$ cat config.mk
export PLATFORM = asap7
export DESIGN_NAME = rw_control_sync
export DESIGN_NICKNAME = d
export VERILOG_FILES = /design/src/rtl/rw_control_sync.sv
export SDC_FILE = /design/constraint.sdc
export NUM_CORES = 1
export LEC_CHECK = 0
export BUFFER_PORTS_ARGS = -buffer_cell BUFx3_ASAP7_75t_R
export CORE_UTILIZATION = 50
export CORNER = BC
export CTS_BUF_LIST = BUFx8_ASAP7_75t_R
export CTS_CLUSTER_DIAMETER = 20
export DETAILED_ROUTE_END_ITERATION = 16
export PLACE_DENSITY = 0.74
export SLEW_MARGIN = 20
export SYNTH_ARGS = -nofsm -noshare
export SYNTH_HDL_FRONTEND = slang
export SYNTH_SLANG_ARGS = --single-unit
$ cat constraint.sdc
# times in ps, capacitances in fF
create_clock -name CLK -period 530 [get_ports CLK]
set_clock_uncertainty 20 [all_clocks]
set_input_delay 26.5 -clock CLK [delete_from_list [all_inputs] [get_ports CLK]]
set_output_delay 26.5 -clock CLK [all_outputs]
set_load 1 [all_outputs]
$ cat src/rtl/rw_control_sync.sv
// Bus read/write controller: synchronises the asynchronous CS_n/RD_n/WR_n controls
// and turns bus cycles into one-cycle port strobes, control writes and a sticky error flag.
module rw_control_sync #(
  parameter int  DATA_W      = 8,
  parameter int  NUM_PORTS   = 3,
  parameter int  SYNC_STAGES = 2,
  localparam int ADDR_W      = $clog2(NUM_PORTS + 1)
) (
  input  logic                 CLK,
  input  logic                 Reset,
  input  logic                 CS_n,
  input  logic                 RD_n,
  input  logic                 WR_n,
  input  logic [ADDR_W-1:0]    A,
  input  logic [DATA_W-1:0]    D_in,
  input  logic [NUM_PORTS-1:0] port_dir,
  output logic                 data_bus_oe,
  output logic [NUM_PORTS-1:0] rd_strobe,
  output logic [NUM_PORTS-1:0] wr_strobe,
  output logic                 ctrl_wr,
  output logic [DATA_W-1:0]    wr_data,
  output logic                 access_err
);

  localparam logic [ADDR_W-1:0] CTRL_ADDR = ADDR_W'(NUM_PORTS);

  typedef enum logic [2:0] {
    IDLE,
    RD_ACTIVE,
    WR_ACTIVE,
    WR_COMMIT,
    HOLD
  } state_t;

  logic [SYNC_STAGES-1:0][2:0] sync_q, sync_d;
  // Registered decode of the synchronised {cs_n, rd_n, wr_n}; sets the SYNC_STAGES+1 latency.
  logic [2:0]                  bus_q, bus_d;
  state_t                      state_q, state_d;
  logic                        oe_q, oe_d;
  logic [NUM_PORTS-1:0]        rd_strobe_q, rd_strobe_d;
  logic [NUM_PORTS-1:0]        wr_strobe_q, wr_strobe_d;
  logic                        ctrl_wr_q, ctrl_wr_d;
  logic [DATA_W-1:0]           wr_data_q, wr_data_d;
  logic                        err_q, err_d;
  logic [ADDR_W-1:0]           addr_cap_q, addr_cap_d;
  logic [DATA_W-1:0]           data_cap_q, data_cap_d;

  logic                        cs_n_s, rd_n_s, wr_n_s;
  logic                        rd, wr, clash;
  logic                        err_set, err_clr;
  logic [NUM_PORTS-1:0]        a_hit, cap_hit;
  logic                        a_ctrl, cap_ctrl;

  assign {cs_n_s, rd_n_s, wr_n_s} = bus_q;
  assign rd    = !cs_n_s && !rd_n_s &&  wr_n_s;
  assign wr    = !cs_n_s && !wr_n_s &&  rd_n_s;
  assign clash = !cs_n_s && !rd_n_s && !wr_n_s;

  genvar gi;
  generate
    for (gi = 0; gi < NUM_PORTS; gi++) begin : g_addr_dec
      assign a_hit[gi]   = (A == ADDR_W'(gi));
      assign cap_hit[gi] = (addr_cap_q == ADDR_W'(gi));
    end
  endgenerate

  assign a_ctrl   = (A == CTRL_ADDR);
  assign cap_ctrl = (addr_cap_q == CTRL_ADDR);

  always_comb begin
    sync_d = {sync_q[SYNC_STAGES-2:0], {CS_n, RD_n, WR_n}};
    bus_d  = sync_q[SYNC_STAGES-1];
  end

  always_comb begin
    state_d     = state_q;
    oe_d        = oe_q;
    rd_strobe_d = '0;
    wr_strobe_d = '0;
    ctrl_wr_d   = 1'b0;
    wr_data_d   = wr_data_q;
    addr_cap_d  = addr_cap_q;
    data_cap_d  = data_cap_q;
    err_set     = 1'b0;
    err_clr     = 1'b0;

    if (clash) begin
      state_d = HOLD;
      oe_d    = 1'b0;
      err_set = 1'b1;
    end else begin
      case (state_q)
        IDLE: begin
          oe_d = 1'b0;
          if (rd) begin
            if ((|a_hit) || a_ctrl) begin
              state_d     = RD_ACTIVE;
              oe_d        = 1'b1;
              rd_strobe_d = a_hit;
            end else begin
              state_d = HOLD;
              err_set = 1'b1;
            end
          end else if (wr) begin
            state_d    = WR_ACTIVE;
            addr_cap_d = A;
            data_cap_d = D_in;
          end
        end
        RD_ACTIVE: begin
          if (!rd) begin
            state_d = IDLE;
            oe_d    = 1'b0;
          end
        end
        WR_ACTIVE: begin
          addr_cap_d = A;
          data_cap_d = D_in;
          if (cs_n_s) begin
            state_d = IDLE;
          end else if (wr_n_s) begin
            // Commit decision uses the address held through the last write cycle.
            state_d   = WR_COMMIT;
            wr_data_d = data_cap_q;
            if (|cap_hit) begin
              if (|(cap_hit & port_dir)) err_set = 1'b1;
              else                       wr_strobe_d = cap_hit;
            end else if (cap_ctrl) begin
              ctrl_wr_d = 1'b1;
              err_clr   = 1'b1;
            end else begin
              err_set = 1'b1;
            end
          end
        end
        WR_COMMIT: state_d = IDLE;
        HOLD: begin
          oe_d = 1'b0;
          if (rd_n_s && wr_n_s) state_d = IDLE;
        end
        default: state_d = IDLE;
      endcase
    end

    err_d = err_q;
    if (err_clr) err_d = 1'b0;
    if (err_set) err_d = 1'b1;
  end

  always_ff @(posedge CLK or negedge Reset) begin
    if (!Reset) begin
      sync_q      <= '1;
      bus_q       <= '1;
      state_q     <= IDLE;
      oe_q        <= 1'b0;
      rd_strobe_q <= '0;
      wr_strobe_q <= '0;
      ctrl_wr_q   <= 1'b0;
      wr_data_q   <= '0;
      err_q       <= 1'b0;
      addr_cap_q  <= '0;
      data_cap_q  <= '0;
    end else begin
      sync_q      <= sync_d;
      bus_q       <= bus_d;
      state_q     <= state_d;
      oe_q        <= oe_d;
      rd_strobe_q <= rd_strobe_d;
      wr_strobe_q <= wr_strobe_d;
      ctrl_wr_q   <= ctrl_wr_d;
      wr_data_q   <= wr_data_d;
      err_q       <= err_d;
      addr_cap_q  <= addr_cap_d;
      data_cap_q  <= data_cap_d;
    end
  end

  assign data_bus_oe = oe_q;
  assign rd_strobe   = rd_strobe_q;
  assign wr_strobe   = wr_strobe_q;
  assign ctrl_wr     = ctrl_wr_q;
  assign wr_data     = wr_data_q;
  assign access_err  = err_q;

endmodule

$ cat asap7_excerpts/config.mk
# Excerpt of asap7/config.mk
# A value set with ?= is a default, which the design's own settings replace.
export DONT_USE_CELLS          = *x1p*_ASAP7* *xp*_ASAP7*
export DONT_USE_CELLS          += SDF* ICG*
export MIN_ROUTING_LAYER       ?= M2
export MIN_CLK_ROUTING_LAYER   ?= M4
export MAX_ROUTING_LAYER       ?= M7
$ cat asap7_excerpts/tech.lef
# Excerpt of asap7/lef/asap7_tech_1x_201209.lef
LAYER M2
  TYPE ROUTING ;
  DIRECTION HORIZONTAL ;
  WIDTH 0.018 ;
  PITCH 0.045 0.036 ;
END M2
LAYER M3
  TYPE ROUTING ;
  DIRECTION VERTICAL ;
  PITCH 0.036 ;
  WIDTH 0.018 ;
END M3
LAYER M4
  TYPE ROUTING ;
  DIRECTION HORIZONTAL ;
  PITCH 0.048 ;
  WIDTH 0.024 ;
END M4
LAYER M5
  TYPE ROUTING ;
  DIRECTION VERTICAL ;
  PITCH 0.048 ;
  WIDTH 0.024 ;
END M5
LAYER M6
  TYPE ROUTING ;
  DIRECTION HORIZONTAL ;
  PITCH 0.064 ;
  WIDTH 0.032 ;
END M6
LAYER M7
  TYPE ROUTING ;
  DIRECTION VERTICAL ;
  PITCH 0.064 ;
  WIDTH 0.032 ;
  TYPE ROUTING ;
  DIRECTION VERTICAL ;
END M7
# Excerpt of asap7/lef/asap7sc7p5t_28_R_1x_220121a.lef
SITE asap7sc7p5t
  CLASS CORE ;
  SIZE 0.054 BY 0.270 ;
END asap7sc7p5t
$ cat asap7_excerpts/setRC.tcl
# Excerpt of asap7/setRC.tcl
# Resistance in kohm and capacitance in fF, per um of wire. Final timing uses extracted values instead.
set_layer_rc -layer M2 -resistance 4.62311E-02 -capacitance 1.84542E-01
set_layer_rc -layer M3 -resistance 3.63251E-02 -capacitance 1.53955E-01
set_layer_rc -layer M4 -resistance 2.03083E-02 -capacitance 1.89434E-01
set_layer_rc -layer M5 -resistance 1.93005E-02 -capacitance 1.71593E-01
set_layer_rc -layer M6 -resistance 1.18619E-02 -capacitance 1.76146E-01
set_layer_rc -layer M7 -resistance 1.25311E-02 -capacitance 1.47030E-01
set_wire_rc -signal -resistance 3.23151E-02 -capacitance 1.73323E-01
set_wire_rc -clock -resistance 5.13971E-02 -capacitance 1.44549E-01
$ cat asap7_excerpts/cells.lib
/* Excerpt of the cell library that the flow read, with its values unchanged. Cells: for some kinds
   of gate, the type with the most instances after synthesis. It also covers part of the worst setup
   path after layout. Delay tables are given for some arcs of that path. Where several tables fit an
   arc's edges, the slowest sets its delay; tables that set no delay on this path are left out. The
   other tables are samples, cut to their first index points. Units and nominal conditions, the same
   in each file, are given once. Other cells, attributes and tables are omitted. */
/* asap7/lib/NLDM/asap7sc7p5t_AO_RVT_FF_nldm_211120.lib.gz */
library (asap7sc7p5t_AO_RVT_FF_nldm_211120) {
  delay_model : table_lookup;
  capacitive_load_unit (1,ff);
  leakage_power_unit : "1pW";
  time_unit : "1ps";
  voltage_unit : "1V";
  input_threshold_pct_fall : 50;
  input_threshold_pct_rise : 50;
  nom_temperature : 0;
  nom_voltage : 0.77;
  output_threshold_pct_fall : 50;
  output_threshold_pct_rise : 50;
  slew_lower_threshold_pct_fall : 10;
  slew_lower_threshold_pct_rise : 10;
  slew_upper_threshold_pct_fall : 90;
  slew_upper_threshold_pct_rise : 90;
  operating_conditions (PVT_0P77V_0C) {
    process : 1;
    temperature : 0;
    voltage : 0.77;
  }
  lu_table_template (delay_template_7x7_x1) {
    variable_1 : input_net_transition;
    variable_2 : total_output_net_capacitance;
  }
  cell (AO221x2_ASAP7_75t_R) {
    area : 0.16038;
    pin (Y) {
      direction : output;
      function : "(A1 * A2) + (B1 * B2) + (C)";
      max_capacitance : 92.16;
      timing () {
        related_pin : "A2";
        timing_sense : positive_unate;
        timing_type : combinational;
        when : "(A1 * !B1 * !B2 * !C)";
        cell_rise (delay_template_7x7_x1) {
          index_1 ("5, 10, 20, 40, 80, 160, 320");
          index_2 ("1.44, 2.88, 5.76, 11.52, 23.04, 46.08, 92.16");
          values ( \
            "23.6979, 26.608, 31.3941, 39.7395, 55.3185, 85.8081, 146.543", \
            "24.6655, 27.5634, 32.3491, 40.7236, 56.3038, 86.8024, 147.527", \
            "26.6359, 29.5339, 34.3122, 42.6713, 58.2406, 88.741, 149.466", \
            "30.2291, 33.1518, 37.9438, 46.3093, 61.8811, 92.3766, 153.094", \
            "36.05, 39.053, 43.9541, 52.3405, 67.8951, 98.3638, 159.122", \
            "44.2038, 47.3776, 52.4152, 60.9785, 76.6462, 107.178, 168.116", \
            "55.5627, 58.9998, 64.2749, 73.0729, 88.9275, 119.627, 180.174" \
          );
        }
      }
    }
    pin (A1) {
      direction : input;
      capacitance : 0.523944;
    }
    pin (A2) {
      direction : input;
      capacitance : 0.489429;
    }
    pin (B1) {
      direction : input;
      capacitance : 0.570629;
    }
    pin (B2) {
      direction : input;
      capacitance : 0.537131;
    }
    pin (C) {
      direction : input;
      capacitance : 0.533998;
    }
  }
}
/* asap7/lib/NLDM/asap7sc7p5t_INVBUF_RVT_FF_nldm_220122.lib.gz */
library (asap7sc7p5t_INVBUF_RVT_FF_nldm_211120) {
  cell (INVx1_ASAP7_75t_R) {
    area : 0.04374;
    leakage_power () {
      value : 32.6162;
    }
    pin (Y) {
      direction : output;
      function : "!A";
      max_capacitance : 46.08;
    }
    pin (A) {
      direction : input;
      capacitance : 0.683716;
    }
  }
}
/* asap7/lib/NLDM/asap7sc7p5t_SIMPLE_RVT_FF_nldm_211120.lib.gz */
library (asap7sc7p5t_SIMPLE_RVT_FF_nldm_250407) {
  lu_table_template (delay_template_7x7) {
    variable_1 : input_net_transition;
    variable_2 : total_output_net_capacitance;
  }
  cell (AND5x2_ASAP7_75t_R) {
    area : 0.2916;
    pin (Y) {
      direction : output;
      function : "(A * B * C * D * E)";
      max_capacitance : 368.64;
      timing () {
        related_pin : "D";
        timing_sense : positive_unate;
        timing_type : combinational;
        cell_fall (delay_template_7x7) {
          index_1 ("5, 10, 20, 40, 80, 160, 320");
          index_2 ("5.76, 11.52, 23.04, 46.08, 92.16, 184.32, 368.64");
          values ( \
            "25.6297, 32.8242, 46.4637, 73.3837, 126.956, 233.965, 447.981", \
            "27.2811, 34.463, 48.1084, 75.0292, 128.597, 235.587, 449.631", \
            "30.6529, 37.8463, 51.4952, 78.4171, 131.979, 239.044, 453.026", \
            "36.9387, 44.1277, 57.7404, 84.6803, 138.259, 245.291, 459.31", \
            "46.3785, 53.697, 67.3899, 94.306, 147.932, 254.948, 468.861", \
            "59.9535, 67.5089, 81.1442, 107.969, 161.619, 268.725, 482.75", \
            "79.8266, 87.7098, 101.598, 128.502, 182.111, 289.182, 503.139" \
          );
        }
      }
    }
    pin (A) {
      direction : input;
      capacitance : 1.08663;
    }
    pin (B) {
      direction : input;
      capacitance : 1.0386;
    }
    pin (C) {
      direction : input;
      capacitance : 1.07039;
    }
    pin (D) {
      direction : input;
      capacitance : 1.03709;
    }
    pin (E) {
      direction : input;
      capacitance : 1.02537;
    }
  }
  cell (NAND2x1_ASAP7_75t_R) {
    area : 0.08748;
    cell_leakage_power : 73.0228;
    leakage_power () {
      value : 73.0228;
    }
    pin (Y) {
      direction : output;
      function : "(!A) + (!B)";
      max_capacitance : 46.08;
    }
    pin (A) {
      direction : input;
      capacitance : 1.07898;
    }
    pin (B) {
      direction : input;
      capacitance : 1.08055;
    }
  }
}
/* asap7/lib/NLDM/asap7sc7p5t_SEQ_RVT_FF_nldm_220123.lib */
library (asap7sc7p5t_SEQ_RVT_FF_nldm_220123) {
  lu_table_template (delay_template_7x7) {
    variable_1 : input_net_transition;
    variable_2 : total_output_net_capacitance;
  }
  power_lut_template (passive_power_template_7x1) {
    variable_1 : input_transition_time;
  }
  cell (DFFASRHQNx1_ASAP7_75t_R) {
    area : 0.37908;
    leakage_power () {
      value : 190.671;
    }
    pin (QN) {
      direction : output;
      function : "IQN";
      max_capacitance : 46.08;
      timing () {
        related_pin : "CLK";
        timing_sense : non_unate;
        timing_type : rising_edge;
        cell_rise (delay_template_7x7) {
          index_1 ("5, 10, 20, 40, 80, 160, 320");
          index_2 ("0.72, 1.44, 2.88, 5.76, 11.52, 23.04, 46.08");
          values ( \
            "36.9439, 40.4758, 46.3054, 55.9834, 72.4464, 103.23, 163.707", \
            "38.459, 42.001, 47.8334, 57.5094, 74.0094, 104.727, 165.441", \
            "41.1668, 44.7092, 50.5411, 60.2201, 76.7139, 107.432, 168.159", \
            "45.1073, 48.6359, 54.4694, 64.1477, 80.6348, 111.372, 172.001", \
            "50.24, 53.786, 59.6159, 69.2883, 85.7843, 116.456, 177.253", \
            "56.9003, 60.432, 66.263, 75.9417, 92.3965, 123.158, 183.723", \
            "64.9872, 68.507, 74.3301, 83.9773, 100.474, 131.281, 191.669" \
          );
        }
      }
    }
    pin (CLK) {
      direction : input;
      capacitance : 0.503152;
      internal_power () {
        when : "(!D * !RESETN * !SETN * !QN)";
        rise_power (passive_power_template_7x1) {
          index_1 ("5, 10, 20");
          values ( \
            "0.3345, 0.32966, 0.324972" \
          );
        }
      }
    }
    pin (D) {
      direction : input;
      capacitance : 0.623429;
    }
    pin (RESETN) {
      direction : input;
      capacitance : 0.802909;
    }
    pin (SETN) {
      direction : input;
      capacitance : 1.16446;
    }
    ff (IQN,IQNN) {
      clear : "!SETN";
      clocked_on : "CLK";
      next_state : "!D";
      preset : "!RESETN";
    }
  }
}
* Cells and area after synthesis, for the excerpt's cell types *
cells by type
  cell type         number  area of all instances (um^2)
  DFFASRHQNx1       39      14.784
  INVx1             34      1.487
  NAND2x1           20      1.750
  AO221x2           2       0.321
  AND5x2            1       0.292
  other types (15)  50      5.016
  total             146     23.649

* Slew, load and delay along the final worst setup path *
With extracted wires. A load is pins plus wire; the timer also models wire resistance, so a delay can differ from the table's value at that load.

launch
  path kind = register to register
  launch clock arrival = 36.0 ps

arcs
  cell type    timing arc  transitions  wire delay to the input (ps)  slew at the input (ps)  load capacitance (fF)  cell delay (ps)
  DFFASRHQNx1  CLK->QN     rise->rise   0.0                           11.6                    7.09                   61.6
  INVx3        A->Y        rise->fall   0.3                           52.7                    2.37                   10.0
  AND5x2       D->Y        fall->fall   0.1                           13.6                    19.64                  43.2
  NAND3x1      C->Y        fall->rise   2.1                           57.9                    1.28                   27.2
  AO221x2      A2->Y       rise->rise   0.1                           27.5                    0.67                   26.4

at the end point
  data arrival time = 207.0 ps
  required time = 532.7 ps
  setup slack = 325.7 ps

==> flow_metrics.tcl <==
set metrics [dict create \
    dieArea_um2 78.80 \
    syn_area_um2 23.65 \
    status "complete, no violations" \
    worstSkewPairLatency_ps 36 \
    dr_total_vias 1614 \
    maxSlewHeadroom_pct 69.94 \
    synth-compound-area-share_pct 12.39 \
    period_share_pct 38.54 \
    dieWidth_um 8.877 \
    path_max_fanout 21 \
    ys_warn_count 1 \
    crit_required_ps 533 \
    drtIter0Drc 5 \
    io_pins 35 \
    place_congestion 0.4945 \
    hold_viol_final 0 \
    utilization_pct 72.54 \
    leakage_nw 15.31 \
    numPortBuffers 34 \
    tightest_slew_ps 96.20 \
    core_area_um2 45.93 \
    synth.distinct_cells 20 \
    hp-class "in -> reg" \
    rows 25 \
    wl_m3_um 220 \
    drive_gt1_share_pct 43.13 \
    grt_pass1_wl_um 722 \
    postCtsHoldBufs 40 \
    setup_viol 0 \
    grt_usage_pct 7.350 \
    worst_slack_ps 325.7 \
    die_y_um 8.877 \
    synth_top_cell_area_share_pct 62.52 \
    cts_buffers 5 \
    drv_slew 0 \
    synth.area.top_cells "DFFASRHQNx1 63%, OA21x2 8.2%, NAND2x1 7.4%, INVx1 6.3%, AND3x1 2.2%" \
    power.density_nw_per_um2 9688 \
    synthXorXnorAreaFrac_pct 0 \
    ant_nets 0 \
    rsz0062_at_grt "false" \
    drc 0 \
    drtPass1Iterations 3 \
    synth-seq-cells 39 \
    maxCapViolations 0 \
    synth_simple_gate_area_share_pct 16.09 \
    synth-adder-area-share_pct 0 \
    ys_seq_area_share_pct 62.52 \
    cts-root-buf "BUFx8" \
    cp-end-kind "flop" \
    grt_max_degree 31 \
    start_kind "flop" \
    fin_setup_tns_ps 0 \
    ir_worst_vdd_mv 2.502 \
    antenna_cells 0 \
    yosysMostFrequentCell "DFFASRHQNx1" \
    cts_tree "done" \
    yosysTopAreaCell "DFFASRHQNx1" \
    worst_ep_arrival_time_ps 207 \
    fmax_mhz 4896 \
    drt_wl_total_um 417 \
    cts_setup_buffers 0 \
    ctsResizeCount 0 \
    clk_pin_slew_worst_paths_ps 12 \
    htreeDepth 2 \
    post-place-ws_ps 328.9 \
    fin_nets 279 \
    synth_flop_cell "DFFASRHQNx1" \
    m2Wirelength_um 137 \
    place_hpwl_um 276.8 \
    wl_per_cell_um 1.337 \
    grt_pass1_vias 1702 \
    clockBufferDepth 2 \
    synthArstFlopShare_pct 100.0 \
    syn_inst 146 \
    period_minus_slack_ps 204.3 \
    syn_to_final_growth_pct 40.87 \
    cts.sinks 39 \
    avgSynthCellArea_um2 0.1620 \
    top_layer "M5" \
    wl_m4_um 33 \
    worstSetupPathType "reg -> reg" \
    synth_common_cells "39 x DFFASRHQNx1, 34 x INVx1, 20 x NAND2x1" \
    start_util_pct 51.49 \
    grt-ovfl-total 0 \
    via_per_inst 5.173 \
    finalPower_uw 322.8 \
    synth_comb_area_leader "simple AND/OR/NAND/NOR gates" \
]
flip-flops by register name, indices dropped and copies added, names as in the netlist:
register,flops
bus_d,3
data_bus_oe,1
wr_data,8
state_q,3
ctrl_wr,1
access_err,1
rd_strobe,3
data_cap_q,8
bus_q,3
sync_d,3
addr_cap_q,2
wr_strobe,3
power by group:
| part | total, mW | internal, mW | switching, mW |
|---|---|---|---|
| Clock | 0.0907 | 0.0527 | 0.0380 |
| Combinational | 0.0905 | 0.0530 | 0.0375 |
| Sequential | 0.142 | 0.126 | 0.0158 |
| Total | 0.323 | 0.231 | 0.0913 |
cells by family (layout without fill, tap and decap cells):
group	Yosys count	after routing
other	1	39
buffers and inverters	39	117
flip-flops	39	39
AO/OA/AOI/OAI	28	28
AND/OR/NAND/NOR	39	39
critical path, cell delays in order (launching register included):
cell and delay [ps]:
DFFASRHQNx1 62, INVx3 10, AND5x2 43, NAND3x1 27, AO221x2 26
stage by stage:
step	hold WS (ps)	std cells	cell area, µm²
2_1_floorplan	-19.29	184	25.31
3_3_place_gp	6.770	264	29.22
3_5_place_dp	6.739	264	29.22
4_1_cts	2.994	312	33.32
5_1_grt	3.790	312	33.32
6_report	3.321	312	33.32
routing by layer:
| metal | global-route usage (%) | up-vias |
|---|---|---|
| M1 | - | 643 |
| M2 | 13.93 | 873 |
| M3 | 15.39 | 68 |
| M4 | 3.013 | 30 |
| M5 | 3.710 | 0 |
| M6 | 0 | 0 |
| M7 | 0 | - |
worst paths after layout:
| check | start | end | slack, ps | cells past startpoint |
|---|---|---|---|---|
| setup / recovery | bus_q[0] | access_err | 326 | 4 |
| hold / removal | WR_n | sync_d[3] | 3 | 4 |
| setup reg to reg | bus_q[0] | access_err | 326 | 4 |
| hold reg to reg | bus_d[0] | bus_q[0] | 11 | 1 |
| max in group asynchronous | Reset | data_cap_q[1] | 422 | 5 |
| min in group asynchronous | Reset | bus_d[0] | 6 | 4 |
placed cells by master (no fill, tap or decap), types with 3 or more instances in the layout:
master and instances:
BUFx3 34, AO21x1 5, AND2x2 3, BUFx2 40, AND3x1 6, NAND2x1 20, TIEHIx1 39, DFFASRHQNx1 39
INVx1 34, BUFx8 6, OA21x2 19
final cells by class:
| cell class | instances | area [µm²] |
|---|---|---|
| well taps | 50 | 1.458 |
| repair buffers | 74 | 5.890 |
| inverters | 35 | 1.560 |
| clock inverters | 2 | 0.1312 |
| fillers | 238 | 12.61 |
| flip-flops and latches | 39 | 14.78 |
| tie cells | 39 | 1.706 |
| multi-input cells | 67 | 6.736 |
| clock buffers | 6 | 1.050 |
Power figures use the tool's default switching activity.
